$ cat src/rtl/ifetch_buf.sv
// rtl/ifetch_buf.sv - instruction fetch buffer between the PC and decode
module ifetch_buf #(
    parameter int          DEPTH      = 2,
    parameter int          AW         = 16,
    parameter int          DW         = 16,
    parameter logic [3:0]  HLT_OPCODE = 4'hF
) (
    input  logic          clk,
    input  logic          rst,
    input  logic [AW-1:0] iaddr,
    output logic          hlt,
    output logic          mem_req,
    output logic [AW-1:0] mem_addr,
    input  logic          mem_ack,
    input  logic [DW-1:0] mem_rdata,
    output logic [DW-1:0] instr,
    output logic [AW-1:0] instr_pc,
    output logic          instr_valid,
    input  logic          instr_ready,
    output logic          halted
);

    localparam int PW = (DEPTH > 1) ? $clog2(DEPTH) : 1;
    localparam int CW = PW + 1;
    localparam logic [CW-1:0] FULL = CW'(DEPTH);

    typedef enum logic [0:0] {
        FETCH  = 1'b0,
        HALTED = 1'b1
    } state_t;

    state_t          state_q, state_d;
    logic            halted_q, halted_d;
    logic [PW-1:0]   wr_ptr_q, wr_ptr_d;
    logic [PW-1:0]   rd_ptr_q, rd_ptr_d;
    logic [CW-1:0]   count_q, count_d;
    logic [AW-1:0]   fifo_pc_q   [DEPTH];
    logic [AW-1:0]   fifo_pc_d   [DEPTH];
    logic [DW-1:0]   fifo_data_q [DEPTH];
    logic [DW-1:0]   fifo_data_d [DEPTH];

    logic            push;
    logic            pop;
    logic            is_hlt;

    // A full FIFO never requests, even if decode pops this same cycle.
    assign mem_req     = (state_q == FETCH) && (count_q != FULL) && !rst;
    assign mem_addr    = iaddr;
    assign push        = mem_req && mem_ack;
    assign is_hlt      = (mem_rdata[DW-1 -: 4] == HLT_OPCODE);
    // The PC only advances on a completed non-HLT fetch, so it rests on the HLT address.
    assign hlt         = !push || is_hlt;
    assign instr_valid = (count_q != '0) && !rst;
    assign pop         = instr_valid && instr_ready;
    assign instr       = fifo_data_q[rd_ptr_q];
    assign instr_pc    = fifo_pc_q[rd_ptr_q];
    assign halted      = halted_q;

    // Next-state for FSM, pointers, occupancy and FIFO storage.
    always_comb begin
        state_d     = state_q;
        wr_ptr_d    = wr_ptr_q;
        rd_ptr_d    = rd_ptr_q;
        count_d     = count_q;
        fifo_pc_d   = fifo_pc_q;
        fifo_data_d = fifo_data_q;

        if (push) begin
            fifo_pc_d[wr_ptr_q]   = iaddr;
            fifo_data_d[wr_ptr_q] = mem_rdata;
            wr_ptr_d              = wr_ptr_q + PW'(1);
        end
        if (pop) begin
            rd_ptr_d = rd_ptr_q + PW'(1);
        end

        case ({push, pop})
            2'b10:   count_d = count_q + CW'(1);
            2'b01:   count_d = count_q - CW'(1);
            default: count_d = count_q;
        endcase

        if ((state_q == FETCH) && push && is_hlt) begin
            state_d = HALTED;
        end
        halted_d = (state_d == HALTED);
    end

    // Control state with synchronous reset; a late ack during reset is dropped.
    always_ff @(posedge clk) begin
        if (rst) begin
            state_q  <= FETCH;
            halted_q <= 1'b0;
            wr_ptr_q <= '0;
            rd_ptr_q <= '0;
            count_q  <= '0;
        end else begin
            state_q  <= state_d;
            halted_q <= halted_d;
            wr_ptr_q <= wr_ptr_d;
            rd_ptr_q <= rd_ptr_d;
            count_q  <= count_d;
        end
    end

    // FIFO payload storage needs no reset; occupancy tracking qualifies it.
    always_ff @(posedge clk) begin
        fifo_pc_q   <= fifo_pc_d;
        fifo_data_q <= fifo_data_d;
    end

endmodule

$ cat config.mk
export PLATFORM = ihp-sg13g2
export DESIGN_NAME = ifetch_buf
export DESIGN_NICKNAME = d
export VERILOG_FILES = /design/src/rtl/ifetch_buf.sv
export SDC_FILE = /design/constraint.sdc
export NUM_CORES = 1
export LEC_CHECK = 0
export BUFFER_PORTS_ARGS = -buffer_cell sg13g2_buf_2
export CORE_AREA = 17 17 133 136
export DETAILED_ROUTE_END_ITERATION = 6
export DIE_AREA = 0 0 150 153
export GPL_TIMING_DRIVEN = 0
export PLACE_DENSITY_LB_ADDON = 0.15
export SYNTH_ARGS = -nofsm -noshare
export SYNTH_HDL_FRONTEND = slang
export SYNTH_SLANG_ARGS = --single-unit
$ cat constraint.sdc
create_clock -name clk -period 1.2 [get_ports clk]
set_input_delay 0 -clock clk [delete_from_list [all_inputs] [get_ports clk]]
set_output_delay 0 -clock clk [all_outputs]
set_load 0.005 [all_outputs]
==> flow_metrics.py, run 1 <==
metrics = {
    "setup_path": {
        "worst_setup_path_start_kind": "flip-flop",
        "path_common_cell": "buf_4",
        "ff2ff_setup_slack_ns": 0.07,
        "cp-end-kind": "flip-flop",
        "worstPathRequired_ns": 1.41,
        "worstPathArrival_ns": 1.34,
        "crit_path_max_incr_delay_ns": 0.23,
        "reg2reg_to": "fifo_pc_q[30]$_DFFE_PP_",
        "crit_slowest_cell": "dfrbpq_1",
        "cp_max_fo": 8,
        "crit_type": "flip-flop to flip-flop",
        "reg2reg_from": "count_q[0]$_SDFFE_PP0P_",
        "rr_worst_depth": 7,
        "crit_chain": "nand2b_1, buf_1, nand4_1, buf_4, buf_8, buf_4, mux2_2",
    },
    "timing": {
        "fin_crit_ns": 1.13,
        "grt_setup_unrepaired": "no",
        "finalClockSkew_ns": 0.00323,
        "tns_ns": 0,
        "timing.final.ws_setup_ns": 0.0711,
        "fin_crit_sh": 0.941,
        "fmax_mhz": 886,
        "drv_slew": 0,
        "report.final.hold_viol_count": 0,
        "worst_pin_slew_ns": 0.189,
        "final-setup-viol-count": 0,
        "relSlewSlack": 0.925,
        "fanout_violations": 1,
    },
    "synthesis": {
        "synth_area_um2": 5890,
        "ys_seq_area_frac": 0.574,
        "syn_inst": 230,
        "yosys_warnings": 1,
        "synth_area_per_cell_um2": 25.6,
        "ys_types": 22,
        "ys_ff_latch": 69,
    },
    "floorplanning": {
        "io_pins": 88,
        "die_y_um": 153,
        "core_area_um2": 13100,
        "nWellTaps": 0,
        "dieArea_um2": 23000,
        "die_x_um": 150,
        "initial_core_util": 0.449,
        "num_rows": 30,
    },
    "global_route": {
        "antenna_found_initial": 0,
        "grt_use_total": 0.0651,
        "grt-ovfl-total": 0,
        "grt_pass1_wl_um": 16600,
        "grt_max_degree": 17,
        "grt_pass1_vias": 2588,
    },
    "drt": {
        "vias_per_cell": 4.76,
        "drc": 0,
        "dr.pass1.iters": 4,
        "route.antenna.remaining_nets": 0,
        "vias": 2185,
        "post_drt_wl_per_cell_um": 22.4,
        "routed_wl_um": 10300,
        "drtIter0Drc": 50,
    },
    "clock_network": {
        "cts_tree": "built",
        "clkTransAtPathRegs_ns": 0.03,
        "numCtsBuffers": 17,
        "cts_buffer_depth": 2,
        "cts-root-buf": "buf_4",
        "clk_latency_ns": 0.33,
        "htreeDepth": 4,
        "clock_sinks": 69,
    },
    "run_status": {
        "failed_checks": "fanout limit",
        "status": "finished with violations",
    },
    "min_path": {
        "holdPathStages": 3,
        "min_path_type": "input port to flip-flop",
        "min_to": "wr_ptr_q$_SDFFE_PP0P_",
        "min_from": "rst",
    },
    "pwr": {
        "leakage_nw": 371,
        "total_power_mw": 6.84,
        "p_per_area_nw_per_um2": 820,
        "ir_drop_uv": 9120,
    },
    "final_layout": {
        "nets": 486,
        "diodes": 0,
        "layout.cells.non_filler": 459,
        "post-route-util": 0.637,
        "fill_cells": 623,
        "layout-drive-gt1-share": 0.394,
        "final_common_cell": "buf_2",
        "area_growth_pct": 41.7,
        "layout_common_cells": "91 x buf_2, 69 x tiehi, 68 x dfrbpq_1",
    },
    "placed_design": {
        "dp_hpwl_um": 7610,
        "place_congestion": 0.511,
        "portBuffers": 86,
        "dp_cells": 394,
        "pre_cts_ws_ns": -0.109,
    },
    "flow_run": {
        "maxCapViolCount": 0,
    },
}
metal layers:
layer	share of wire	global-route usage	wire length [um]	vias up
Metal5	0	0	0	-
Metal3	0.45	0.107	4590	5
Metal2	0.55	0.157	5700	944
Metal1	-	-	-	1236
Metal4	0.0014	0	14	0
through the flow:
step | hold WS [ns] | cell area (um2)
floorplan | 0.0318 | 6390
global placement | 0.129 | 7170
detailed placement | 0.117 | 7240
CTS | 0.129 | 8330
global route | 0.126 | 8350
finish | 0.147 | 8350
synth_stat cells (all sizes together):
cell type / instances / share of area
o21ai: 3 / 0.0046
nor2b: 3 / 0.0046
nand2b: 3 / 0.0046
nor2: 5 / 0.0068
or3: 1 / 0.0022
a21o: 1 / 0.0022
and2: 1 / 0.0015
tiehi: 1 / 0.0012
mux2: 97 / 0.32
nand3b: 1 / 0.0022
nand4: 4 / 0.0074
buf: 29 / 0.058
inv: 5 / 0.0046
nand3: 1 / 0.0015
a21oi: 4 / 0.0062
nor3: 1 / 0.0015
dfrbpq: 69 / 0.57
a22oi: 1 / 0.0018
worst max-delay path: cells and delay by family (launching register included):
kind | cells | cell delay [ns]
flops | 1 | 0.23
buf+inv | 4 | 0.41
mux | 1 | 0.15
simple gates | 2 | 0.23
layout make-up:
cell class,count,area [um2],share of cell area
Sequential cell,69,3380,0.405
Inverter,5,27.2,0.00326
Clock buffer,17,392,0.0469
Multi-Input combinational cell,126,2140,0.256
Timing Repair Buffer,134,1510,0.181
Tie cell,69,501,0.0600
Buffer,28,336,0.0402
Clock inverter,11,59.9,0.00717
worst max-delay path by stage:
stage,start,cells after the start,endpoint,slack (ns)
after detailed placement,count_q[0]$_SDFFE_PP0P_,6,fifo_data_q[2]$_DFFE_PP_,-0.11
after global placement,count_q[0]$_SDFFE_PP0P_,5,fifo_data_q[8]$_DFFE_PP_,0.17
after global routing,count_q[0]$_SDFFE_PP0P_,6,fifo_pc_q[13]$_DFFE_PP_,0.005
after CTS,count_q[0]$_SDFFE_PP0P_,6,fifo_data_q[11]$_DFFE_PP_,0.007
after floorplan,count_q[0]$_SDFFE_PP0P_,5,fifo_data_q[2]$_DFFE_PP_,0.29
final,count_q[0]$_SDFFE_PP0P_,7,fifo_pc_q[30]$_DFFE_PP_,0.07
where the power goes:
group          internal (mW)  switching (mW)
Clock                   1.03           0.644
Sequential              3.83           0.182
Combinational          0.822           0.333
Total                   5.69            1.16
timing repair:
action                                 in CTS  in global routing
hold buffers                               36                  0
setup buffers                               3                  0
setup endpoints to repair                  72                 42
gates resized for setup                    13                  6
endpoints found under the hold margin      69                  0
flip-flops by register name, indices dropped and copies added (netlist names):
name and cells:
wr_ptr_q 1, halted 1, count_q 2, fifo_data_q 32, fifo_pc_q 32, rd_ptr_q 1
kinds of logic after synthesis:
kind of cell | count (synthesis) | synth area share
buffers and inverters | 34 | 0.0622
other | 1 | 0.00123
muxes | 97 | 0.316
AOI/OAI and AO/OA | 9 | 0.0148
and+or+nand+nor | 20 | 0.0323
DFF | 69 | 0.574
Note: power is estimated with default switching activity, not from simulation.
==> run 2, diff against run 1 <==
ABC_AREA = 1   (was default)
CORE_AREA = 17 17 127 130   (was 17 17 133 136)
DIE_AREA = 0 0 144 147   (was 0 0 150 153)
==> run 2 against run 1 <==
Compared with the run above: critical endpoint is now fifo_data_q[25]$_DFFE_PP_; combinational power rose by 55%; design area rose by 3.0%; the run still ends with fanout limit unresolved; core utilization rose by 8.0 points; clock skew fell by 0.0011 ns; first-iteration DRC count rose to 2.6 times the previous value; count of clock-buffer cells in the layout did not move; critical path type unchanged; synthesized area rose by 0.68%.
==> flow_metrics.py, run 2 <==
metrics = {
    "clock_network": {
        "clk_latency_ns": 0.33,
        "clkTransAtPathRegs_ns": 0.03,
        "cts-root-buf": "buf_4",
        "clock_sinks": 69,
        "htreeDepth": 4,
        "cts_tree": "built",
        "numCtsBuffers": 17,
        "cts_buffer_depth": 2,
    },
    "synthesis": {
        "yosysMostFrequentCell": "dfrbpq_1",
        "ys_seq_area_frac": 0.570,
        "synth_area_um2": 5930,
        "synth_top_area_share": 0.570,
        "synthTopCellsByArea": "dfrbpq_1 57%, mux2_1 9.8%, a21oi_1 5.5%",
        "synth_area_per_cell_um2": 17.9,
        "ys_types": 22,
        "yosys_warnings": 1,
        "synth_commonest_cells": "69 x dfrbpq_1, 41 x nand2_1, 36 x a21oi_1, 36 x nor2_1, 35 x inv_1",
        "syn_inst": 332,
        "synth_top_area_cell": "dfrbpq_1",
        "ys_ff_latch": 69,
        "yosys_most_used_dff": "dfrbpq_1",
    },
    "final_layout": {
        "layout-drive-gt1-share": 0.260,
        "fill_cells": 565,
        "area_growth_pct": 45.0,
        "nets": 607,
        "final_common_cell": "buf_2",
        "reg_top3": "fifo_data_q x32, fifo_pc_q x32, count_q x2",
        "post-route-util": 0.717,
        "layout_common_cells": "98 x buf_2, 69 x tiehi, 65 x dfrbpq_1",
        "diodes": 0,
        "layout.cells.non_filler": 580,
        "register_area_um2": 3390,
        "final_area_um2": 8600,
        "multi_input_area_um2": 1920,
    },
    "setup_path": {
        "worst_setup_path_start_kind": "flip-flop",
        "cp-end-kind": "flip-flop",
        "worstPathArrival_ns": 1.33,
        "ff2ff_setup_slack_ns": 0.07,
        "worstPathRequired_ns": 1.40,
        "crit_type": "flip-flop to flip-flop",
        "rr_worst_depth": 11,
        "cp_max_fo": 8,
        "reg2reg_from": "count_q[0]$_SDFFE_PP0P_",
        "crit_chain": "inv_2, nand2_2, nand2_2, nor2b_2, nand2_2, buf_4, buf_4, buf_4, buf_2, nand2_1, o21ai_1",
        "crit_path_max_incr_delay_ns": 0.19,
        "reg2reg_to": "fifo_data_q[25]$_DFFE_PP_",
        "crit_slowest_cell": "dfrbpq_2",
    },
    "floorplanning": {
        "core_area_um2": 12000,
        "num_rows": 29,
        "dieArea_um2": 21200,
        "io_pins": 88,
        "initial_core_util": 0.495,
        "die_x_um": 144,
        "die_y_um": 147,
        "nWellTaps": 0,
    },
    "placed_design": {
        "portBuffers": 87,
        "dp_cells": 504,
        "dpl_cell_area_um2": 7340,
        "dp_hpwl_um": 8720,
        "pre_cts_ws_ns": -0.341,
        "place_congestion": 0.523,
    },
    "pwr": {
        "ir_drop_uv": 10100,
        "leakage_nw": 279,
        "p_per_area_nw_per_um2": 952,
        "total_power_mw": 8.19,
    },
    "timing": {
        "tns_ns": 0,
        "final-setup-viol-count": 0,
        "fin_crit_sh": 0.941,
        "report.final.hold_viol_count": 0,
        "relSlewSlack": 0.878,
        "finalClockSkew_ns": 0.00216,
        "holdWs_ns": 0.209,
        "timing.final.ws_setup_ns": 0.0707,
        "fanout_violations": 1,
        "fin_crit_ns": 1.13,
        "fmax_mhz": 886,
        "drv_slew": 0,
        "worst_pin_slew_ns": 0.307,
    },
    "drt": {
        "drtIter0Drc": 129,
        "route.antenna.remaining_nets": 0,
        "vias_per_cell": 4.69,
        "vias": 2721,
        "routed_wl_um": 11800,
        "drc": 0,
        "dr.pass1.iters": 4,
        "post_drt_wl_per_cell_um": 20.3,
    },
    "min_path": {
        "holdPathStages": 3,
        "min_from": "rst",
        "min_path_type": "input port to flip-flop",
        "min_to": "count_q[0]$_SDFFE_PP0P_",
    },
    "run_status": {
        "failed_checks": "fanout limit",
        "status": "finished with violations",
    },
    "global_route": {
        "grt_pass1_wl_um": 18700,
        "grt-ovfl-total": 0,
        "grt_max_degree": 17,
        "antenna_found_initial": 0,
        "metal2_usage": 0.213,
        "busiest_layer": "Metal2",
        "gr-usage-metal4": 0,
        "globalRoutemetal3Util": 0.119,
        "grt_pass1_vias": 2956,
        "grt_use_total": 0.0796,
    },
    "flow_run": {
        "maxCapViolCount": 0,
    },
}
run 2: changes by cell type after synthesis, moves of 3 or more:
cell,change
nand4_1,-4
mux2_2,-56
o21ai_1,+29
buf_2,+3
nor2_1,+32
inv_1,+30
buf_8,+3
a21oi_1,+32
nand2_1,+41
mux2_1,-9
run 2: kinds of logic after synthesis:
group / after synthesis / share of synthesized area
buf+inv: 70 / 0.107
compound gates: 68 / 0.104
mux: 32 / 0.0979
other cells: 1 / 0.00122
simple gates: 91 / 0.118
xor+xnor: 1 / 0.00245
flops: 69 / 0.570
run 2: layout make-up:
cell class,count,area share
timing repair buffer,153,0.199
clock buffer,17,0.0456
multi-input combinational,192,0.224
tie,69,0.0582
inverter,36,0.0230
sequential,69,0.394
buffer,33,0.0502
clock inverter,11,0.00696
run 2: where the power goes:
| part | total [mW] | internal (mW) | switching [mW] |
|---|---|---|---|
| registers | 4.72 | 4.41 | 0.312 |
| logic | 1.80 | 1.03 | 0.768 |
| clock network | 1.66 | 1.03 | 0.632 |
| total | 8.19 | 6.47 | 1.71 |
run 2: critical path, delay by kind of cell, from the launching register on:
kind,cells,cell delay [ns]
compound gates,1,0.05
buf+inv,5,0.50
flops,1,0.19
simple gates,5,0.24
run 2: per-layer routing:
layer	wire, um	vias to the layer above
Metal1	-	1529
Metal2	6720	1156
Metal3	4900	34
Metal4	176	2
Metal5	0	-
run 2: worst max-delay path by stage:
stage	startpoint	end	slack [ns]
3_5_place_dp	count_q[0]$_SDFFE_PP0P_	fifo_pc_q[8]$_DFFE_PP_	-0.34
2_1_floorplan	count_q[0]$_SDFFE_PP0P_	fifo_pc_q[10]$_DFFE_PP_	0.33
6_report	count_q[0]$_SDFFE_PP0P_	fifo_data_q[25]$_DFFE_PP_	0.07
3_3_place_gp	count_q[0]$_SDFFE_PP0P_	fifo_data_q[19]$_DFFE_PP_	0.20
4_1_cts	count_q[0]$_SDFFE_PP0P_	count_q[1]$_SDFFE_PP0P_	0.01
5_1_grt	count_q[0]$_SDFFE_PP0P_	count_q[0]$_SDFFE_PP0P_	-0.01
run 2: timing repair:
action                                 4_1_cts  5_1_grt
pin swaps                                    1        1
endpoints found under the hold margin       69        0
setup endpoints to repair                   82       67
gates resized for setup                     25       14
hold buffers                                35        0
setup buffers                                6        8
==> run 3, diff against run 2 <==
CORE_AREA = 18 18 128 131   (was 17 17 127 130)
DIE_AREA = 0 0 146 149   (was 0 0 144 147)
==> run 3 against run 2 <==
Compared with the run above: the run still ends with fanout limit unresolved; worst hold slack better by 0.0042 ns; clock skew about the same; critical path type unchanged; critical path depth down 2.
==> flow_metrics.py, run 3 (synthesis results as in run 2) <==
metrics = {
    "run_status": {
        "status": "finished with violations",
        "failed_checks": "fanout limit",
    },
    "timing": {
        "worst_pin_slew_ns": 0.371,
        "report.final.hold_viol_count": 0,
        "fmax_mhz": 897,
        "drv_slew": 0,
        "finalClockSkew_ns": 0.00238,
        "relSlewSlack": 0.852,
        "holdWs_ns": 0.213,
        "final-setup-viol-count": 0,
        "fanout_violations": 1,
        "fin_crit_ns": 1.12,
        "fin_crit_sh": 0.929,
        "grt_setup_unrepaired": "no",
    },
    "global_route": {
        "grt_max_degree": 17,
        "grt_use_total": 0.0789,
        "grt-ovfl-total": 0,
        "antenna_found_initial": 0,
        "grt_pass1_vias": 2969,
        "grt_pass1_wl_um": 18800,
    },
    "final_layout": {
        "final_common_cell": "buf_2",
        "diodes": 0,
        "area_growth_pct": 44.2,
        "layout_common_cells": "97 x buf_2, 69 x tiehi, 65 x dfrbpq_1",
        "layout.cells.non_filler": 575,
        "reg_top3": "fifo_data_q x32, fifo_pc_q x32, count_q x2",
        "nets": 602,
        "layout-drive-gt1-share": 0.259,
    },
    "setup_path": {
        "cp_max_fo": 8,
        "cp-end-kind": "flip-flop",
        "rr_worst_depth": 9,
        "worstPathRequired_ns": 1.41,
        "worstPathArrival_ns": 1.32,
        "worst_setup_path_start_kind": "flip-flop",
        "crit_type": "flip-flop to flip-flop",
        "reg2reg_to": "fifo_pc_q[7]$_DFFE_PP_",
        "ff2ff_setup_slack_ns": 0.08,
        "reg2reg_from": "halted$_SDFFE_PP0P_",
    },
    "clock_network": {
        "cts-root-buf": "buf_4",
        "htreeDepth": 4,
        "cts_buffer_depth": 2,
        "clock_sinks": 69,
        "clkTransAtPathRegs_ns": 0.03,
        "cts_tree": "built",
        "numCtsBuffers": 17,
        "clk_latency_ns": 0.33,
    },
    "floorplanning": {
        "die_x_um": 146,
        "num_rows": 29,
        "initial_core_util": 0.495,
        "io_pins": 88,
        "die_y_um": 149,
        "core_area_um2": 12000,
        "nWellTaps": 0,
        "dieArea_um2": 21800,
    },
    "flow_run": {
        "maxCapViolCount": 0,
    },
    "placed_design": {
        "place_congestion": 0.497,
        "dp_hpwl_um": 8760,
        "portBuffers": 87,
        "dp_cells": 504,
    },
    "pwr": {
        "leakage_nw": 282,
        "p_per_area_nw_per_um2": 958,
        "ir_drop_uv": 16400,
    },
    "drt": {
        "wl_metal4_um": 97,
        "routed_wl_um": 12000,
        "vias_per_cell": 4.74,
        "dr.pass1.iters": 4,
        "post_drt_wl_per_cell_um": 20.9,
        "top_layer": "Metal4",
        "wl_metal3_um": 4830,
        "wl_metal2_um": 7070,
        "drc": 0,
        "vias": 2725,
        "drtIter0Drc": 105,
        "route.antenna.remaining_nets": 0,
    },
    "min_path": {
        "min_from": "rst",
        "min_path_type": "input port to flip-flop",
        "min_to": "count_q[0]$_SDFFE_PP0P_",
        "holdPathStages": 3,
    },
}
run 3: cell type report:
class / count / area (um2)
flip-flops and latches: 69 / 3390
tie cells: 69 / 501
fillers: 567 / 3440
multi-input cells: 192 / 1920
repair buffers: 148 / 1670
inverters: 36 / 198
clock buffers: 17 / 392
clock inverters: 11 / 59.9
plain buffers: 33 / 432
run 3: layer usage:
metal,global-route usage,vias to the layer above
Metal1,-,1525
Metal2,0.215,1174
Metal3,0.115,26
Metal4,0,0
Metal5,0,-
run 3: metrics by stage:
step	setup WS (ns)	area, um2	utilization	setup TNS, ns	power [mW]
after floorplan	0.330	6430	-	0	5.67
after global placement	0.186	7220	0.601	0	6.31
after detailed placement	-0.315	7340	0.612	-14.40	6.42
after CTS	0.0102	8470	0.706	0	8.22
after global routing	0.00687	8560	0.713	0	8.63
final	0.0847	8560	0.713	0	8.19
run 3: how the worst max path moves through the flow:
| stage | slack, ns | endpoint | startpoint | cells past startpoint |
|---|---|---|---|---|
| 5_1_grt | 0.007 | count_q[1]$_SDFFE_PP0P_ | count_q[0]$_SDFFE_PP0P_ | 12 |
| 3_5_place_dp | -0.31 | fifo_data_q[15]$_DFFE_PP_ | count_q[0]$_SDFFE_PP0P_ | 10 |
| 4_1_cts | 0.01 | fifo_data_q[20]$_DFFE_PP_ | count_q[0]$_SDFFE_PP0P_ | 11 |
| 2_1_floorplan | 0.33 | fifo_pc_q[10]$_DFFE_PP_ | count_q[0]$_SDFFE_PP0P_ | 8 |
| 6_report | 0.08 | fifo_pc_q[7]$_DFFE_PP_ | halted$_SDFFE_PP0P_ | 9 |
| 3_3_place_gp | 0.19 | fifo_data_q[20]$_DFFE_PP_ | count_q[0]$_SDFFE_PP0P_ | 9 |
run 3: where the power goes:
| group | internal (mW) | switching, mW | total [mW] |
|---|---|---|---|
| logic | 1.03 | 0.762 | 1.79 |
| clock network | 1.03 | 0.655 | 1.69 |
| registers | 4.41 | 0.309 | 4.72 |
| total | 6.47 | 1.73 | 8.19 |
run 3: worst max-delay path, stage by stage, from the launching register on:
cell and delay [ns]:
dfrbpq_2 0.19, nor2_2 0.07, nand3_1 0.11, buf_1 0.09
nor2_2 0.06, buf_8 0.08, buf_8 0.09, buf_8 0.08
buf_2 0.12, a21oi_1 0.10
run 3: what timing repair did:
action,4_1_cts,5_1_grt
setup buffers,5,4
pin swaps,1,2
resized for setup,25,12
setup endpoints to repair,84,61
hold buffers,35,0
endpoints found under the hold margin,69,0
